$ cat src/rtl/fsm_pkg.sv
// Shared definitions for the consecutive-ones frame family (transmitter and detectors).
package fsm_pkg;

  localparam int DEF_DATA_W       = 8;
  localparam int DEF_PREAMBLE_LEN = 3;

  // Transmitter state encoding; each state names what the line carries this cycle.
  typedef enum logic [2:0] {
    IDLE  = 3'd0,
    PRE   = 3'd1,
    GUARD = 3'd2,
    DATA  = 3'd3,
    STOP  = 3'd4
  } state_t;

endpackage

$ cat src/rtl/seq_tx_shreg.sv
// Parallel-in serial-out register, MSB first. The shift enable is held low during stuff cycles.
// msb_next exposes the bit that becomes msb after a shift, so the top can register sout one cycle ahead.
module seq_tx_shreg #(
  parameter int W = 8
) (
  input  logic         clk,
  input  logic         rst,
  input  logic         load,
  input  logic [W-1:0] load_data,
  input  logic         shift,
  output logic         msb,
  output logic         msb_next
);

  logic [W-1:0] q;

  // Load takes priority over shift; shifting moves the next payload bit into the MSB.
  always_ff @(posedge clk or posedge rst) begin
    if (rst) begin
      q <= '0;
    end else if (load) begin
      q <= load_data;
    end else if (shift) begin
      q <= {q[W-2:0], 1'b0};
    end
  end

  assign msb      = q[W-1];
  assign msb_next = q[W-2];

endmodule

$ cat src/rtl/seq_frame_tx.sv
// Serial frame transmitter: preamble of ones, guard zero, zero-stuffed payload MSB first, stop zero.
// Handshake: a word is accepted on a rising edge where in_valid && in_ready; in_ready is a
// registered decode of IDLE, so in_valid has no combinational path to any output.
module seq_frame_tx
  import fsm_pkg::*;
#(
  parameter int DATA_W       = DEF_DATA_W,
  parameter int PREAMBLE_LEN = DEF_PREAMBLE_LEN
) (
  input  logic              clk,
  input  logic              rst,
  input  logic [DATA_W-1:0] in_data,
  input  logic              in_valid,
  output logic              in_ready,
  output logic              sout,
  output logic              busy,
  output logic              done
);

  localparam int CNT_W  = $clog2(DATA_W + 1);
  localparam int ONES_W = $clog2(PREAMBLE_LEN);

  localparam logic [ONES_W-1:0] RUN_LAST  = ONES_W'(PREAMBLE_LEN - 1);
  localparam logic [CNT_W-1:0]  BITS_FULL = CNT_W'(DATA_W);
  localparam logic [CNT_W-1:0]  BITS_ONE  = CNT_W'(1);

  state_t            state, state_n;
  logic [ONES_W-1:0] pre_cnt, pre_cnt_n;
  logic [ONES_W-1:0] ones_cnt, ones_n;
  logic [CNT_W-1:0]  bit_cnt, bit_cnt_n;
  logic              load, shift;
  logic              msb, msb_next, msb_n;
  logic              sout_n;

  seq_tx_shreg #(.W(DATA_W)) u_shreg (
    .clk       (clk),
    .rst       (rst),
    .load      (load),
    .load_data (in_data),
    .shift     (shift),
    .msb       (msb),
    .msb_next  (msb_next)
  );

  // State, counters and registered outputs; outputs are decoded from next-cycle values.
  always_ff @(posedge clk or posedge rst) begin
    if (rst) begin
      state    <= IDLE;
      pre_cnt  <= '0;
      ones_cnt <= '0;
      bit_cnt  <= '0;
      sout     <= 1'b0;
      busy     <= 1'b0;
      done     <= 1'b0;
      in_ready <= 1'b0;
    end else begin
      state    <= state_n;
      pre_cnt  <= pre_cnt_n;
      ones_cnt <= ones_n;
      bit_cnt  <= bit_cnt_n;
      sout     <= sout_n;
      busy     <= (state_n != IDLE);
      done     <= (state_n == STOP);
      in_ready <= (state_n == IDLE);
    end
  end

  // Next-state, stuffing decisions and the value the line carries next cycle.
  always_comb begin
    state_n   = state;
    pre_cnt_n = pre_cnt;
    ones_n    = ones_cnt;
    bit_cnt_n = bit_cnt;
    load      = 1'b0;
    shift     = 1'b0;
    case (state)
      IDLE: begin
        if (in_valid && in_ready) begin
          load      = 1'b1;
          pre_cnt_n = '0;
          ones_n    = '0;
          bit_cnt_n = BITS_FULL;
          state_n   = PRE;
        end
      end
      PRE: begin
        if (pre_cnt == RUN_LAST) state_n = GUARD;
        else                     pre_cnt_n = pre_cnt + 1'b1;
      end
      GUARD: state_n = DATA;
      DATA: begin
        // A run of PREAMBLE_LEN-1 ones only survives into DATA when bits remain,
        // because the last payload bit always moves to STOP.
        if (ones_cnt == RUN_LAST) begin
          ones_n = '0;
        end else begin
          shift     = 1'b1;
          bit_cnt_n = bit_cnt - 1'b1;
          ones_n    = msb ? ones_cnt + 1'b1 : '0;
          if (bit_cnt == BITS_ONE) state_n = STOP;
        end
      end
      STOP:    state_n = IDLE;
      default: state_n = IDLE;
    endcase
    msb_n  = shift ? msb_next : msb;
    sout_n = (state_n == PRE) ||
             ((state_n == DATA) && (ones_n != RUN_LAST) && msb_n);
  end

endmodule

$ cat config.mk
export PLATFORM = ihp-sg13g2
export DESIGN_NAME = seq_frame_tx
export DESIGN_NICKNAME = d
export VERILOG_FILES = /design/src/rtl/fsm_pkg.sv /design/src/rtl/seq_tx_shreg.sv /design/src/rtl/seq_frame_tx.sv
export SDC_FILE = /design/constraint.sdc
export NUM_CORES = 1
export LEC_CHECK = 0
export ABC_AREA = 1
export BUFFER_PORTS_ARGS = -buffer_cell sg13g2_buf_4
export CORE_AREA = 25 25 88 91
export DETAILED_ROUTE_END_ITERATION = 6
export DIE_AREA = 0 0 113 116
export PLACE_DENSITY_LB_ADDON = 0.05
export SETUP_SLACK_MARGIN = 0.2
export SYNTH_ARGS = -nofsm -noshare
export SYNTH_HDL_FRONTEND = slang
export SYNTH_HIERARCHICAL = 1
export SYNTH_SLANG_ARGS = --single-unit
$ cat constraint.sdc
create_clock -name clk -period 1.3 [get_ports clk]
set_clock_uncertainty 0.1 [all_clocks]
set_input_delay 0.195 -clock clk [delete_from_list [all_inputs] [get_ports clk]]
set_output_delay 0.195 -clock clk [all_outputs]
set_load 0.005 [all_outputs]
==> results.toml, run 1 <==
[status]
status = "finished clean"

[global_routing]
grt_pass1_vias = 885
grt.total_usage = 0.03695
grt_max_degree = 9
grt_pass1_wl_um = 5292
antenna_found_initial = 0
overflow = 0

[sta]
fin_crit_sh = 0.7974
fin_crit_ps = 1037
rsz0062_at_grt = "no"
slew_headroom = 0.9074
tns_ps = 0
max_freq_mhz = 964.7
tightest_slew_ps = 232.3
final_hold_viol_count = 0
fanout_violations = 0
slew_violations = 0
finalSetupViolCount = 0

[power]
p_per_area_nw_per_um2 = 1036
p_leak_uw = 0.1215
total_power_uw = 2337
combPwrFrac = 0.305
p_int_uw = 1710
clkPwrFrac = 0.096
p_sw_uw = 626.8
ir_drop_mv = 6.818
netSwitchingFraction = 0.2682
p_seq_frac = 0.599

[floorplanning]
taps = 0
die_y_um = 116
die_area_sq_um = 13110
initial_core_util = 0.4729
chipWidth_um = 113
core_area_sq_um = 4010
row_count = 17
io-pin-count = 15

[synth]
ys_seq_area_frac = 0.5684
ys_ff_latch = 22
synth_fp_nets = 134
synth_area_per_cell_sq_um = 15.42
synth_commonest_cells = "32 x nand2_1, 22 x dfrbpq_1, 19 x nand3_1, 16 x inv_1, 9 x a21oi_1"
synth_top_area_share = 0.5684
yosys-top-cells-area = "dfrbpq_1 57%, nand2_1 12%, nand3_1 9.1%"
synthCells = 123
synth_area_sq_um = 1896
ys_types = 18
yosysTopAreaCell = "dfrbpq_1"
synth_top_flop_cell = "dfrbpq_1"
yosysMostFrequentCell = "nand2_1"
yosysWarnings = 4

[worst_setup_path]
reg2reg_slack_ps = 260
endpoint_kind = "flip-flop"
worstSetupPathType = "flip-flop to flip-flop"
r2r_cells = 9
crit_required_ps = 1280
startpoint_type = "flip-flop"
cp_max_fo = 5
rr_startpoint = "done"
arrival_ps = 1010
startpoint = "done"

[clocking]
ctsHoldBuffers = 0
worstSkewPairLatency_ps = 200
clock_path_buffers = 2
clkTransAtPathRegs_ps = 70
cts_tree = "done"
cts_root_buf = "buf_2"
cts_inserted_buffers = 5
cts_num_sinks = 22
cts_max_level = 2

[layout]
n_antenna_cell = 0
final_nets = 163
drive_gt1_frac = 0.2434
syn_to_final_growth_pct = 19.04

[placed_design]
portBuffers = 14
dp_hpwl_um = 2427
place.gp.congestion = 0.4778

[hold_path]
min_path_type = "primary input to flip-flop"
worstHoldStart = "in_data[0]"
min_path_cells = 3

[route]
drt_iter0_drc = 82
drc = 0
routed-via-count = 847
wl_um = 3151
wl_per_cell_um = 20.73
vias_per_cell = 5.572
drt-metal2-wl_um = 1703
drt_pass1_iterations = 4
wl_metal3_um = 1405
ant_nets = 0
wl_metal4_um = 43

[flow_run]
maxCapViolations = 0
## final cells by class
type | instances | area (sq um)
clock inverter | 2 | 10.89
fill | 230 | 1753
inverter | 18 | 107.1
timing repair buffer | 23 | 304.8
sequential | 22 | 1083
multi-input combinational | 82 | 705.8
clock buffer | 5 | 45.36
## metal layers
metal,vias up,part of all wire,track usage
Metal1,466,-,-
Metal2,373,0.54,0.08790
Metal3,8,0.45,0.06215
Metal4,0,0.014,0
Metal5,-,0,0
## state kept, by name (all words and copies together) (netlist names)
register and flops:
in_ready 1, pre_cnt 2, sout 1, busy 1, state 2, done 1, u_shreg/q 8, bit_cnt 4
ones_cnt 2
## kinds of logic after synthesis
kind of cell,Yosys count,synth area share
and+or+nand+nor,67,0.2890
DFF,22,0.5684
buffers and inverters,19,0.06794
AOI/OAI and AO/OA,14,0.06699
xor gates and xnor gates,1,0.007656
## per-stage QoR
| stage | instances | instance area [sq um] | utilization | setup WS [ps] | hold slack [ps] |
|---|---|---|---|---|---|
| 3_5_place_dp | 141 | 2117 | 0.5281 | 84.84 | 186.9 |
| 4_1_cts | 151 | 2215 | 0.5525 | 224.5 | 51.90 |
| 5_1_grt | 152 | 2257 | 0.5629 | 176.6 | 23.19 |
| 2_1_floorplan | 123 | 1900 | - | 238.5 | 165.0 |
| 6_report | 152 | 2257 | 0.5629 | 263.4 | 54.67 |
| 3_3_place_gp | 141 | 2117 | 0.5281 | 134.2 | 179.5 |
## layout by cell type, fill, tap and decap left out, types with 2 or more instances in the layout
| cell | instances |
|---|---|
| a21oi_1 | 8 |
| buf_1 | 3 |
| buf_2 | 8 |
| buf_4 | 16 |
| dfrbpq_1 | 19 |
| dfrbpq_2 | 3 |
| inv_1 | 17 |
| inv_2 | 2 |
| nand2_1 | 31 |
| nand2b_1 | 2 |
| nand3_1 | 19 |
| nor2_1 | 5 |
| nor2_2 | 3 |
| nor3_1 | 2 |
| o21ai_1 | 5 |
## power groups by stage
stage	registers [uW]	clock network [uW]	logic, uW
floorplan	1380	0	440
global placement	1410	0	620
detailed placement	1410	0	628
CTS	1390	234	670
global route	1420	270	811
finish	1400	225	714
## path summary, 6_finish.rpt
path                                      to
max in group asynchronous               sout
worst min register to register    pre_cnt[1]
worst max register to register          sout
min in group asynchronous         bit_cnt[2]
worst min-delay path            u_shreg/q[0]
worst max-delay path                    sout
## what timing repair did
action                                  in CTS  in global routing
resized for setup                            2                  9
setup buffers                                3                  1
pin swaps                                    2                  3
endpoints found under the setup margin      12                 13
## worst max-delay path, stage by stage, from the launching register on
cell and delay, ps:
dfrbpq_2 220, nor2_1 70, nand3_1 90, buf_4 100, nand2_1 70, nand2_1 70
nand2_1 60, nand2_2 50, nand2_1 40, nand2_1 50
No activity file was read; power rests on OpenSTA's default activity.
==> run 2, diff against run 1 <==
ABC_AREA = 0   (was 1)
CORE_AREA = not set   (was 25 25 88 91)
CORE_MARGIN = 25   (was not set)
CORE_UTILIZATION = 51   (was not set)
DIE_AREA = not set   (was 0 0 113 116)
clock period = 0.9 ns   (was 1.3 ns; I/O delays follow)
==> run 2 against run 1 <==
Net effect:
- the flow now finishes with violations (negative setup slack)
- clock-buffer cell count is 1 higher
- synthesized cell count decreased by 15%
- core utilization increased by 23 points
- sequential power is 46% higher
- first-iteration DRC count fell by 17%
- flip-flop and latch count did not move
- cell count rose by 13%
- maximum frequency shrank 4.0%
- register-to-register slack got worse by 440 ps
- largest cell class unchanged
- highest routed layer unchanged
==> results.toml, run 2 <==
[sta]
finalSetupViolCount = 21
tightest_slew_ps = 211.9
fin_crit_ps = 1080
fin_ws_ps = -179.7
fin_crit_sh = 1.200
slew_headroom = 0.9155
final_hold_viol_count = 0
max_freq_mhz = 926.1
rsz0062_at_grt = "yes"
tns_ps = -2491
slew_violations = 0
fanout_violations = 0

[layout]
final_cell_mix = "25 x buf_1, 15 x buf_2, 14 x dfrbpq_1, 14 x mux2_1, 12 x buf_4"
largestRegisters = "u_shreg/q: 8 flops, bit_cnt: 4 flops"
final_common_cell = "buf_1"
syn_to_final_growth_pct = 47.23
final_util = 0.7913
largest_reg_flops = 8
n_antenna_cell = 0
largest_register = "u_shreg/q"
drive_gt1_frac = 0.3895
final_nets = 182

[synth]
ys_seq_area_frac = 0.5313
ys_ff_latch = 22
synth_area_sq_um = 2028
synth-compound-area-share = 0.07150
synthCells = 104
synth_top_area_share = 0.5313
ys_types = 26
yosysTopAreaCell = "dfrbpq_1"
synth_fp_nets = 115
yosysWarnings = 4
synth_xor_area_frac = 0.02147
yosys-top-cells-area = "dfrbpq_1 53%, mux2_1 13%, inv_1 2.7%"
synth-simple-area-share = 0.1834
synth_commonest_cells = "22 x dfrbpq_1, 14 x mux2_1, 10 x inv_1, 6 x a21oi_1"
synth_area_per_cell_sq_um = 19.50
synthMuxAreaShare = 0.1252
yosysMostFrequentCell = "dfrbpq_1"
synth_comb_area_leader = "simple AND/OR/NAND/NOR gates"
synth_top_flop_cell = "dfrbpq_1"

[global_routing]
antenna_found_initial = 0
overflow = 0
grt_pass1_vias = 1002
grt.total_usage = 0.04550
grt_pass1_wl_um = 6307
grt_max_degree = 9

[clocking]
cts_tree = "done"
cts_num_sinks = 22
clock_path_buffers = 2
clkTransAtPathRegs_ps = 70
cts_root_buf = "buf_2"
cts_inserted_buffers = 5
cts_max_level = 2
worstSkewPairLatency_ps = 200

[placed_design]
place.gp.congestion = 0.4890
place_ws_ps = -158.9
portBuffers = 14
dp_hpwl_um = 2715

[worst_setup_path]
crit_top_cell = "mux2_1"
crit_chain = "nand3b_1, or2_2, inv_4, mux2_1, mux2_1"
startpoint_type = "flip-flop"
slowest_stage = "dfrbpq_2"
cp_top_family = "simple AND/OR/NAND/NOR gates"
crit_path_max_incr_delay_ps = 200
path_buf_inv = 1
crit_required_ps = 880
arrival_ps = 1060
endpoint_kind = "flip-flop"
worstSetupPathType = "flip-flop to flip-flop"
cp_max_fo = 8

[floorplanning]
chipWidth_um = 113.1
core_area_sq_um = 3774
die_area_sq_um = 12780
taps = 0
io-pin-count = 15
die_y_um = 113.1
initial_core_util = 0.5375
row_count = 16

[power]
p_per_area_nw_per_um2 = 1441
ir_drop_mv = 8.759
total_power_uw = 4303
p_leak_uw = 0.08141

[route]
drt_iter0_drc = 68
drt_pass1_iterations = 4
routed-via-count = 994
wl_per_cell_um = 25.00
wl_um = 4300
vias_per_cell = 5.779
ant_nets = 0
drc = 0

[flow_run]
maxCapViolations = 0

[hold_path]
min_path_type = "primary input to flip-flop"

[status]
violations = "negative setup slack"
status = "finished, violations left"
-- run 2: cell count changes in the layout (fill, tap and decap cells not counted), sizes merged, moves of 7 or more --
| cell | before | now |
|---|---|---|
| mux2 | 0 | 14 |
| buf | 28 | 65 |
| nand2 | 32 | 2 |
| inv | 20 | 13 |
| nand3 | 19 | 4 |
-- run 2: final timing paths --
kind,start,endpoint,slack (ps),depth (start not counted)
max reg2reg,done,u_shreg/q[6],-180,5
max,done,u_shreg/q[6],-180,5
min,in_data[3],u_shreg/q[3],20,2
max in group asynchronous,rst,state[0],400,3
min in group asynchronous,rst,bit_cnt[1],70,2
min reg2reg,u_shreg/q[0],u_shreg/q[0],230,2
-- run 2: per-layer routing --
layer / wire, um / GRT usage
Metal2: 2430 / 0.1155
Metal3: 1637 / 0.06816
Metal4: 233 / 0.004530
Metal5: 0 / 0
-- run 2: per-stage QoR --
| step | hold WS [ps] | cells | instance area [sq um] |
|---|---|---|---|
| 5_1_grt | 2.440 | 172 | 2987 |
| 6_report | 23.67 | 172 | 2987 |
| 4_1_cts | 3.796 | 160 | 2702 |
| 2_1_floorplan | 134.3 | 104 | 2050 |
| 3_5_place_dp | 211.4 | 142 | 2402 |
| 3_3_place_gp | 188.7 | 142 | 2402 |
-- run 2: final cells by class --
| cell class | count | area, sq um |
|---|---|---|
| fill | 136 | 787.5 |
| inverter | 11 | 78.02 |
| timing repair buffer | 63 | 876.4 |
| multi-input combinational | 68 | 876.4 |
| clock buffer | 6 | 52.62 |
| clock inverter | 2 | 10.89 |
| sequential | 22 | 1092 |
-- run 2: cells by family (layout without fill, tap and decap cells) --
logic type | after synthesis | after routing
mux | 14 | 14
xor+xnor | 3 | 3
compound gates | 15 | 15
simple gates | 36 | 36
buf+inv | 14 | 82
flops | 22 | 22
-- run 2: repair_timing --
| item | CTS | global route |
|---|---|---|
| pin swaps | 11 | 12 |
| hold buffers | 0 | 4 |
| endpoints found under the setup margin | 26 | 26 |
| setup buffers | 10 | 8 |
| hold endpoints to repair | 0 | 4 |
| resized for setup | 28 | 21 |
-- run 2: power breakdown --
part           internal (uW)  switching, uW  total (uW)
logic                   1150            774        1920
clock network            130            213         343
registers               1880            164        2040
total                   3150           1150        4300
==> run 3, diff against run 2 <==
TNS_END_PERCENT = 1   (was not set)
==> run 3 against run 2 <==
Net effect:
- the run still ends with negative setup slack unresolved
- non-clock buffer count shrank 16
- die area is the same
- clock power shrank 5%
- routed wire length shrank 18%
- clock-buffer cell count shrank 1
- global-route usage shrank 0.54 points
- critical path type unchanged
==> results.toml, run 3 (same netlist as run 2, synthesis figures left out) <==
[status]
status = "finished, violations left"
violations = "negative setup slack"

[layout]
multiInputGateArea_sq_um = 845.5
drive_gt1_frac = 0.2903
n_antenna_cell = 0
final_cell_mix = "18 x buf_1, 17 x dfrbpq_1, 14 x mux2_1, 12 x buf_4"
largest_register = "u_shreg/q"
final_nets = 166
syn_to_final_growth_pct = 30.05
seq_area_sq_um = 1087
largest_reg_flops = 8
final_common_cell = "buf_1"
largestRegisters = "u_shreg/q: 8 flops, bit_cnt: 4 flops"
nFillCells = 174

[worst_setup_path]
crit_required_ps = 880
crit_chain = "nand3b_1, or2_2, inv_4, mux2_1, mux2_1"
reg2reg_slack_ps = -180
worstSetupPathType = "flip-flop to flip-flop"
cp_max_fo = 8
arrival_ps = 1060
cp_top_family = "simple AND/OR/NAND/NOR gates"
startpoint_type = "flip-flop"
r2r_cells = 5
path_buf_inv = 1
slowest_stage = "dfrbpq_2"
crit_top_cell = "mux2_1"
endpoint_kind = "flip-flop"
crit_path_max_incr_delay_ps = 210
rr_startpoint = "done"
r2r-end = "u_shreg/q[4]"

[clocking]
clkTransAtPathRegs_ps = 70
cts_tree = "done"
cts_num_sinks = 22
cts_max_level = 2
worstSkewPairLatency_ps = 190
cts_inserted_buffers = 5
cts_root_buf = "buf_2"
clock_path_buffers = 2

[floorplanning]
taps = 0
chipWidth_um = 113.1
core_area_sq_um = 3774
die_y_um = 113.1
row_count = 16
die_area_sq_um = 12780
io-pin-count = 15
initial_core_util = 0.5375

[sta]
fanout_violations = 0
slew_headroom = 0.9126
rsz0062_at_grt = "yes"
hold_ws_ps = 30.18
max_freq_mhz = 929.9
slew_violations = 0
fin_crit_ps = 1075
finalSetupViolCount = 17
fin_ws_ps = -175.4
fin_crit_sh = 1.195
final_hold_viol_count = 0
tightest_slew_ps = 219.2

[route]
wl_per_cell_um = 22.75
vias_per_cell = 5.665
routed-via-count = 878
ant_nets = 0
drt_pass1_iterations = 4
wl_um = 3527
drc = 0
drt_iter0_drc = 72

[power]
p_leak_uw = 0.09105
p_per_area_nw_per_um2 = 1452
ir_drop_mv = 17.82

[placed_design]
place.gp.congestion = 0.4865
dp_hpwl_um = 2675
place_ws_ps = -143.9
portBuffers = 14

[flow_run]
maxCapViolations = 0

[hold_path]
hold_path_end = "u_shreg/q[5]"
min_path_cells = 2
worstHoldStart = "in_data[5]"
min_path_type = "primary input to flip-flop"

[global_routing]
grt_pass1_wl_um = 5479
antenna_found_initial = 0
grt.total_usage = 0.04009
grt_pass1_vias = 900
grt_max_degree = 9
overflow = 0
[run 3: cell count changes in the layout (fill, tap and decap cells not counted), sizes merged]
| cell | delta |
|---|---|
| dlygate4sd3 | +1 |
| buf | -18 |
[run 3: power by group]
| part | switching, uW | internal [uW] |
|---|---|---|
| logic | 621 | 862 |
| registers | 157 | 1870 |
| clock network | 207 | 118 |
[run 3: area by class of cell]
cell class,count,area share
Clock inverter,2,0.004127
Inverter,11,0.02545
Sequential cell,22,0.4120
Timing Repair Buffer,47,0.2208
Multi-Input combinational cell,68,0.3205
Clock buffer,5,0.01719
[run 3: timing repair]
action                                  in CTS  in global routing
hold endpoints to repair                     1                  4
setup buffers                                2                  0
hold buffers                                 1                  4
endpoints found under the setup margin      24                 26
pin swaps                                    4                  3
gates resized for setup                      9                 10
[run 3: worst max-delay path by stage]
stage / startpoint / end / slack [ps] / depth (start not counted)
2_1_floorplan: done / u_shreg/q[7] / -250 / 7
3_3_place_gp: state[1] / u_shreg/q[2] / -130 / 5
3_5_place_dp: state[1] / u_shreg/q[4] / -140 / 5
4_1_cts: done / u_shreg/q[4] / -140 / 5
5_1_grt: done / u_shreg/q[6] / -210 / 5
6_report: done / u_shreg/q[4] / -180 / 5
[run 3: per-stage QoR]
stage                 util  total power, uW  instances  setup TNS, ps  area, sq um
floorplan                -             3029        104          -1882         2038
global route        0.6990             4046        155          -2572         2638
finish              0.6990             3830        155          -1631         2638
global placement    0.6313             3285        141          -1273         2382
detailed placement  0.6313             3325        141          -1441         2382
CTS                 0.6663             3712        151          -1373         2515
[run 3: metal layers]
| metal | track usage | part of all wire | routed length (um) |
|---|---|---|---|
| Metal2 | 0.09626 | 0.54 | 1901 |
| Metal3 | 0.06356 | 0.43 | 1506 |
| Metal4 | 0.004908 | 0.034 | 119 |
| Metal5 | 0 | 0 | 0 |
